--- src/rtl/brain_steer_if.sv ---
// Bus between the brain-data receiver / front panel and the steering decoder.
// The master drives the packet bytes and buttons, the slave returns turn pulses and debug state.
interface brain_steer_if #(parameter int DW = 8);
    logic          sample_valid;
    logic [DW-1:0] signal_data;
    logic [DW-1:0] attention_data;
    logic [DW-1:0] meditation_data;
    logic          man_control;
    logic          left_bt;
    logic          right_bt;
    logic          turn_left;
    logic          turn_right;
    logic          brain_active;
    logic [1:0]    fsm_state;

    modport master (
        output sample_valid, signal_data, attention_data, meditation_data,
               man_control, left_bt, right_bt,
        input  turn_left, turn_right, brain_active, fsm_state
    );
    modport slave (
        input  sample_valid, signal_data, attention_data, meditation_data,
               man_control, left_bt, right_bt,
        output turn_left, turn_right, brain_active, fsm_state
    );
endinterface

--- src/rtl/brain_steer_decoder.sv ---
// Turns brain packets (quality/attention/meditation) or debounced buttons into
// single-cycle left/right turn pulses, with N-sample voting and post-turn cooldown.
module brain_steer_decoder #(
    parameter int DW       = 8,
    parameter int ATT_TH   = 60,
    parameter int MED_TH   = 60,
    parameter int SIG_MAX  = 50,
    parameter int HOLD     = 3,
    parameter int COOLDOWN = 4,
    parameter int DB_CYC   = 500000
) (
    input  logic         clk,
    input  logic         rst,
    brain_steer_if.slave bus
);
    typedef enum logic [1:0] {S_IDLE = 2'd0, S_TRACK = 2'd1, S_COOL = 2'd2} state_t;
    typedef enum logic [1:0] {V_NONE = 2'd0, V_LEFT = 2'd1, V_RIGHT = 2'd2} vote_t;

    localparam int RW  = $clog2(HOLD + 1);
    localparam int CDW = (COOLDOWN > 0) ? $clog2(COOLDOWN + 1) : 1;
    localparam int DBW = $clog2(DB_CYC + 1);
    localparam logic [RW-1:0]  RUN_MAX = RW'(HOLD);
    localparam logic [CDW-1:0] CD_INIT = CDW'(COOLDOWN);
    localparam logic [DBW-1:0] DB_LAST = DBW'(DB_CYC - 1);
    localparam logic [DW-1:0]  SIG_LIM = DW'(SIG_MAX);
    localparam logic [DW-1:0]  ATT_LIM = DW'(ATT_TH);
    localparam logic [DW-1:0]  MED_LIM = DW'(MED_TH);

    logic                r_man_s1, r_man_s2, r_man_d, r_chg_d;
    logic [1:0]          r_bt_s1, r_bt_s2, r_stab, r_stab_d;
    logic [1:0][DBW-1:0] r_db_cnt;
    state_t              r_state;
    vote_t               r_vote;
    logic [RW-1:0]       r_run;
    logic [CDW-1:0]      r_cool;
    logic                r_turn_l, r_turn_r, r_active;

    logic          w_mode_chg, w_good, w_fire;
    logic [1:0]    w_rise;
    vote_t         w_cls, w_vote_nxt;
    logic [RW-1:0] w_run_nxt;

    assign w_mode_chg = r_man_s2 ^ r_man_d;
    assign w_rise     = r_stab & ~r_stab_d;
    assign w_good     = bus.signal_data <= SIG_LIM;

    // Index 0 is the left button, 1 the right; debouncers run in both modes.
    always_ff @(posedge clk) begin
        if (rst) begin
            r_bt_s1  <= '0;
            r_bt_s2  <= '0;
            r_stab   <= '0;
            r_stab_d <= '0;
            r_db_cnt <= '0;
        end else begin
            r_bt_s1  <= {bus.right_bt, bus.left_bt};
            r_bt_s2  <= r_bt_s1;
            r_stab_d <= r_stab;
            for (int b = 0; b < 2; b++) begin
                if (r_bt_s2[b] == r_stab[b]) begin
                    r_db_cnt[b] <= '0;
                end else if (r_db_cnt[b] == DB_LAST) begin
                    r_db_cnt[b] <= '0;
                    r_stab[b]   <= r_bt_s2[b];
                end else begin
                    r_db_cnt[b] <= r_db_cnt[b] + 1'b1;
                end
            end
        end
    end

    always_comb begin
        w_cls = V_NONE;
        if (bus.attention_data >= ATT_LIM && bus.meditation_data < MED_LIM)
            w_cls = V_LEFT;
        else if (bus.meditation_data >= MED_LIM && bus.attention_data < ATT_LIM)
            w_cls = V_RIGHT;
    end

    // NONE breaks the run but keeps the stored vote; a new direction restarts at 1.
    always_comb begin
        w_vote_nxt = r_vote;
        w_run_nxt  = r_run;
        w_fire     = 1'b0;
        if (w_cls == V_NONE) begin
            w_run_nxt = '0;
        end else if (w_cls == r_vote) begin
            w_run_nxt = (r_run == RUN_MAX) ? r_run : r_run + 1'b1;
        end else begin
            w_vote_nxt = w_cls;
            w_run_nxt  = RW'(1);
        end
        if (w_cls != V_NONE && w_run_nxt == RUN_MAX)
            w_fire = 1'b1;
    end

    always_ff @(posedge clk) begin
        if (rst) begin
            r_man_s1 <= 1'b0;
            r_man_s2 <= 1'b0;
            r_man_d  <= 1'b0;
            r_chg_d  <= 1'b0;
            r_state  <= S_IDLE;
            r_vote   <= V_NONE;
            r_run    <= '0;
            r_cool   <= '0;
            r_turn_l <= 1'b0;
            r_turn_r <= 1'b0;
            r_active <= 1'b0;
        end else begin
            r_man_s1 <= bus.man_control;
            r_man_s2 <= r_man_s1;
            r_man_d  <= r_man_s2;
            r_chg_d  <= w_mode_chg;
            r_turn_l <= 1'b0;
            r_turn_r <= 1'b0;
            if (w_mode_chg || r_man_s2) begin
                r_state  <= S_IDLE;
                r_vote   <= V_NONE;
                r_run    <= '0;
                r_cool   <= '0;
                r_active <= 1'b0;
                if (r_man_s2 && !w_mode_chg && !r_chg_d) begin
                    r_turn_l <= w_rise[0] & ~w_rise[1];
                    r_turn_r <= w_rise[1] & ~w_rise[0];
                end
            end else if (bus.sample_valid) begin
                if (!w_good) begin
                    r_state  <= S_IDLE;
                    r_vote   <= V_NONE;
                    r_run    <= '0;
                    r_cool   <= '0;
                    r_active <= 1'b0;
                end else begin
                    r_active <= 1'b1;
                    if (r_state == S_COOL) begin
                        // The sample that empties the cooldown is consumed, not classified.
                        if (r_cool <= CDW'(1)) begin
                            r_cool  <= '0;
                            r_state <= S_TRACK;
                        end else begin
                            r_cool <= r_cool - 1'b1;
                        end
                    end else begin
                        r_state <= S_TRACK;
                        if (w_fire) begin
                            r_run    <= '0;
                            r_vote   <= V_NONE;
                            r_turn_l <= (w_vote_nxt == V_LEFT) && !r_chg_d;
                            r_turn_r <= (w_vote_nxt == V_RIGHT) && !r_chg_d;
                            if (COOLDOWN > 0) begin
                                r_state <= S_COOL;
                                r_cool  <= CD_INIT;
                            end
                        end else begin
                            r_run  <= w_run_nxt;
                            r_vote <= w_vote_nxt;
                        end
                    end
                end
            end
        end
    end

    assign bus.turn_left    = r_turn_l;
    assign bus.turn_right   = r_turn_r;
    assign bus.brain_active = r_active;
    assign bus.fsm_state    = r_state;
endmodule

--- src/flat_wrapper.sv ---
// flat-port wrapper written by rule: the top's interface ports become plain ports
module brain_steer_decoder_flat 
#(
    parameter int DW       = 8,
    parameter int ATT_TH   = 60,
    parameter int MED_TH   = 60,
    parameter int SIG_MAX  = 50,
    parameter int HOLD     = 3,
    parameter int COOLDOWN = 4,
    parameter int DB_CYC   = 500000
)
  (clk, rst, bus_sample_valid, bus_signal_data, bus_attention_data, bus_meditation_data, bus_man_control, bus_left_bt, bus_right_bt, bus_turn_left, bus_turn_right, bus_brain_active, bus_fsm_state);
  brain_steer_if #(.DW(DW)) bus_i ();
  input  logic clk;
  input  logic rst;
  input wire logic [$bits(bus_i.sample_valid)-1:0] bus_sample_valid;
  input wire logic [$bits(bus_i.signal_data)-1:0] bus_signal_data;
  input wire logic [$bits(bus_i.attention_data)-1:0] bus_attention_data;
  input wire logic [$bits(bus_i.meditation_data)-1:0] bus_meditation_data;
  input wire logic [$bits(bus_i.man_control)-1:0] bus_man_control;
  input wire logic [$bits(bus_i.left_bt)-1:0] bus_left_bt;
  input wire logic [$bits(bus_i.right_bt)-1:0] bus_right_bt;
  output wire logic [$bits(bus_i.turn_left)-1:0] bus_turn_left;
  output wire logic [$bits(bus_i.turn_right)-1:0] bus_turn_right;
  output wire logic [$bits(bus_i.brain_active)-1:0] bus_brain_active;
  output wire logic [$bits(bus_i.fsm_state)-1:0] bus_fsm_state;
  assign bus_i.sample_valid = bus_sample_valid;
  assign bus_i.signal_data = bus_signal_data;
  assign bus_i.attention_data = bus_attention_data;
  assign bus_i.meditation_data = bus_meditation_data;
  assign bus_i.man_control = bus_man_control;
  assign bus_i.left_bt = bus_left_bt;
  assign bus_i.right_bt = bus_right_bt;
  assign bus_turn_left = bus_i.turn_left;
  assign bus_turn_right = bus_i.turn_right;
  assign bus_brain_active = bus_i.brain_active;
  assign bus_fsm_state = bus_i.fsm_state;
  brain_steer_decoder #(.DW(DW), .ATT_TH(ATT_TH), .MED_TH(MED_TH), .SIG_MAX(SIG_MAX), .HOLD(HOLD), .COOLDOWN(COOLDOWN), .DB_CYC(DB_CYC)) u_core (.clk(clk), .rst(rst), .bus(bus_i));
endmodule
--- config.mk ---
export PLATFORM = asap7
export DESIGN_NAME = brain_steer_decoder_flat
export DESIGN_NICKNAME = d
export VERILOG_FILES = /design/src/rtl/brain_steer_if.sv /design/src/rtl/brain_steer_decoder.sv /design/src/flat_wrapper.sv
export SDC_FILE = /design/constraint.sdc
export NUM_CORES = 1
export LEC_CHECK = 0
export BUFFER_PORTS_ARGS = -buffer_cell BUFx2_ASAP7_75t_R
export CAP_MARGIN = 30
export CORE_UTILIZATION = 45
export CORNER = BC
export CTS_BUF_LIST = BUFx8_ASAP7_75t_R BUFx16f_ASAP7_75t_R
export DETAILED_ROUTE_END_ITERATION = 10
export PLACE_DENSITY_LB_ADDON = 0.05
export SYNTH_ARGS = -nofsm -noshare
export SYNTH_HDL_FRONTEND = slang
export SYNTH_SLANG_ARGS = --single-unit
--- constraint.sdc ---
# times in ps, capacitances in fF
create_clock -name clk -period 248 [get_ports clk]
set_clock_uncertainty 10 [all_clocks]
set_input_delay 12.4 -clock clk [delete_from_list [all_inputs] [get_ports clk]]
set_output_delay 12.4 -clock clk [all_outputs]
set_load 2 [all_outputs]
==> flow_metrics.env <==
export IMPL_clk_latency_ps=40
export IMPL_top_library_cells_by_usage_in_the_layout_fill_and_taps_aside="62 x DFFHQNx1_ASAP7_75t_R, 43 x BUFx2_ASAP7_75t_R, 34 x AND3x1_ASAP7_75t_R"
export IMPL_power_density_nw_per_um2=15900
export IMPL_clock_sinks=62
export IMPL_syn2layout_area_growth_pct=17.9
export IMPL_maxCapViolations=0
export IMPL_ios=35
export IMPL_cell_type_with_the_highest_aggregate_area_in_the_netlist="DFFHQNx1_ASAP7_75t_R"
export IMPL_detailed_place_hpwl_um=474
export IMPL_irDropWorstVdd_mv=4.83
export IMPL_route_detailed_wl_per_inst_um=1.46
export IMPL_critical_path_slowest_cell="OR5x1_ASAP7_75t_R"
export IMPL_layout_drive_gt1_share=0.363
export IMPL_dominantRegCellSynth="DFFHQNx1_ASAP7_75t_R"
export IMPL_slew_headroom=0.813
export IMPL_die_x_um=11.7
export IMPL_floorplan_core_area_um2=91.3
export IMPL_synth_area_um2=42.7
export IMPL_report_final_setup_viol=0
export IMPL_timing_hold_worst_class="input pin to register"
export IMPL_clock_root_buffer="BUFx8_ASAP7_75t_R"
export IMPL_required_time_at_the_worst_slack_endpoint_ps=270
export IMPL_final_antenna_net_count=0
export IMPL_initialDrtViolationCount=50
export IMPL_rsz0062_at_grt="no"
export IMPL_finalSetupTns_ps=0
export IMPL_first_global_vias=2727
export IMPL_start_util=0.468
export IMPL_yosysWarningCount=1
export IMPL_netlist_area_leader_share=0.423
export IMPL_wirelength_um=656
export IMPL_timing_critical_path_slowest_cell_delay_ps=54
export IMPL_place_port_buffers=30
export IMPL_post_route_worst_setup_slack_ps=17.8
export IMPL_num_vias=2833
export IMPL_timing_critical_path_max_delay_family="simple AND/OR/NAND/NOR gates"
export IMPL_global_route_usage_total=0.0619
export IMPL_crit_path_cell_trace="OR5x2 > OR5x1 > OR3x2 > XOR2x2 > AND2x2"
export IMPL_synth_top_cells_by_area="DFFHQNx1_ASAP7_75t_R 42%, AND3x1_ASAP7_75t_R 7.0%, NAND2x1_ASAP7_75t_R 6.8%"
export IMPL_pre_cts_slack_ps=15.2
export IMPL_timing_worst_setup_path_type="register to register"
export IMPL_regToRegStartpoint="u_core.r_db_cnt[23]"
export IMPL_final_power_mw=0.801
export IMPL_holdPathStages=5
export IMPL_worst_r2r_path_depth=5
export IMPL_critical_path_startpoint_type="register"
export IMPL_critical_path_endpoint_type="register"
export IMPL_power_static_leakage_nw=31.8
export IMPL_timing_hold_violations_final=0
export IMPL_clk_path_buf_depth=2
export IMPL_period_needed_ps=230
export IMPL_cts_tree="done"
export IMPL_final_max_slew_violation_count=0
export IMPL_worst_hold_startpoint="rst"
export IMPL_dieArea_um2=138
export IMPL_synth_async_reset_ratio=0
export IMPL_synthesis_area_per_instance_um2=0.133
export IMPL_gp_congestion=0.501
export IMPL_overflow=0
export IMPL_synth_net_count=350
export IMPL_n_antenna_cell=0
export IMPL_path_buf_inv=0
export IMPL_clkTransAtPathRegs_ps=12
export IMPL_synth_seq_cells=62
export IMPL_yosysSeqAreaShare=0.423
export IMPL_critical_path_peak_fanout=9
export IMPL_netlist_cell_type_count=35
export IMPL_rr_endpoint="u_core.r_db_cnt[34]"
export IMPL_grt_pass1_wl_um=1140
export IMPL_achievable_frequency_ghz=4.34
export IMPL_netlist_instances=320
export IMPL_first_pass_iters=2
export IMPL_detail_route_drc_violations=0
export IMPL_min_delay_worst_endpoint="u_core.r_db_cnt[22]"
export IMPL_h_tree_depth=3
export IMPL_layout_worst_path_cycle_share=0.928
export IMPL_pin_count_of_the_biggest_net_entering_global_routing=19
export IMPL_worst_slew_pin_slew_ps=59.9
export IMPL_result_of_the_run="finished clean"
export IMPL_setup_reg_to_reg_worst_slack_ps=18
export IMPL_chipHeight_um=11.7
export IMPL_layout_commonest_cell="DFFHQNx1_ASAP7_75t_R"
export IMPL_via_per_inst=6.30
export IMPL_worstPathArrival_ps=252
export IMPL_nNetsFinal=405
export IMPL_placementRows=35
export IMPL_inserted_clock_buffers=9
-- routing by layer --
metal | share of wire | wire, µm | track usage | vias up
M7 | 0 | 0 | 0 | -
M6 | 0 | 0 | 0 | 0
M5 | 0.037 | 24 | 0.0260 | 0
M4 | 0.052 | 34 | 0.0184 | 26
M3 | 0.46 | 305 | 0.114 | 82
M2 | 0.44 | 290 | 0.146 | 1503
M1 | - | - | - | 1222
-- kinds of logic after synthesis --
kind of cell | after synthesis | synth area share
AOI/OAI and AO/OA | 43 | 0.124
and+or+nand+nor | 168 | 0.364
DFF | 62 | 0.423
buffers and inverters | 35 | 0.0430
xor gates and xnor gates | 12 | 0.0454
-- what timing repair did --
action	4_1_cts	5_1_grt
setup buffers	0	0
setup endpoints to repair	0	0
hold buffers	13	0
gates resized for setup	0	0
hold endpoints to repair	14	0
-- where the power goes --
| group | total [mW] | internal, mW | switching, mW |
|---|---|---|---|
| sequential | 0.384 | 0.382 | 0.00275 |
| combinational | 0.0483 | 0.0241 | 0.0242 |
| clock | 0.368 | 0.223 | 0.145 |
| total | 0.801 | 0.629 | 0.172 |
-- area by class of cell --
cell class,count,area [µm²]
sequential,62,18.1
tap,70,2.04
clock inverter,4,0.248
fill,475,41.0
multi-input combinational,223,22.8
timing repair buffer,52,3.92
inverter,27,1.18
clock buffer,12,2.10
-- how the worst max path moves through the flow --
| stage | startpoint | to | cells past startpoint |
|---|---|---|---|
| global placement | u_core.r_db_cnt[23] | u_core.r_db_cnt[34] | 5 |
| global route | u_core.r_db_cnt[23] | u_core.r_db_cnt[34] | 5 |
| finish | u_core.r_db_cnt[23] | u_core.r_db_cnt[34] | 5 |
| detailed placement | u_core.r_db_cnt[23] | u_core.r_db_cnt[34] | 5 |
| floorplan | u_core.r_db_cnt[0] | u_core.r_db_cnt[18] | 5 |
| CTS | u_core.r_db_cnt[23] | u_core.r_db_cnt[34] | 5 |
-- stage by stage --
step,hold WS [ps],utilization,instances,area [µm²]
floorplan,4.55,-,320,42.7
global placement,16.3,0.515,421,47.1
detailed placement,16.3,0.515,421,47.1
CTS,6.05,0.551,450,50.4
global route,7.41,0.551,450,50.4
finish,7.11,0.551,450,50.4
-- state kept, by name, indices dropped and copies added, names as in the netlist --
register,cells
u_core.r_db_cnt,38
u_core.r_cool,3
u_core.bus.fsm_state,2
u_core.r_bt_s1,2
u_core.r_bt_s2,2
u_core.r_run,2
u_core.r_stab,2
u_core.r_stab_d,2
u_core.r_vote,2
u_core.bus.brain_active,1
u_core.bus.turn_left,1
u_core.bus.turn_right,1
u_core.r_chg_d,1
u_core.r_man_d,1
u_core.r_man_s1,1
u_core.r_man_s2,1
-- Yosys cell counts, types with 3 or more instances --
| library cell | number |
|---|---|
| DFFHQNx1_ASAP7_75t_R | 62 |
| AND3x1_ASAP7_75t_R | 34 |
| NAND2x1_ASAP7_75t_R | 33 |
| INVx1_ASAP7_75t_R | 27 |
| AND2x2_ASAP7_75t_R | 22 |
| NOR2x1_ASAP7_75t_R | 16 |
| OR3x1_ASAP7_75t_R | 14 |
| OR2x2_ASAP7_75t_R | 13 |
| OAI21x1_ASAP7_75t_R | 11 |
| OA211x2_ASAP7_75t_R | 8 |
| OR4x1_ASAP7_75t_R | 8 |
| OR5x1_ASAP7_75t_R | 8 |
| XOR2x2_ASAP7_75t_R | 8 |
| AND4x1_ASAP7_75t_R | 7 |
| BUFx2_ASAP7_75t_R | 7 |
| AOI21x1_ASAP7_75t_R | 6 |
| AO21x1_ASAP7_75t_R | 5 |
| OA21x2_ASAP7_75t_R | 4 |
| AO32x1_ASAP7_75t_R | 3 |
| XNOR2x2_ASAP7_75t_R | 3 |
-- tightest hold or removal path: stages --
cell and delay, ps:
BUFx2_ASAP7_75t_R 10, BUFx2_ASAP7_75t_R 12, BUFx2_ASAP7_75t_R 16, OR3x1_ASAP7_75t_R 12, INVx1_ASAP7_75t_R 5
No activity file was read; power rests on OpenSTA's default activity.
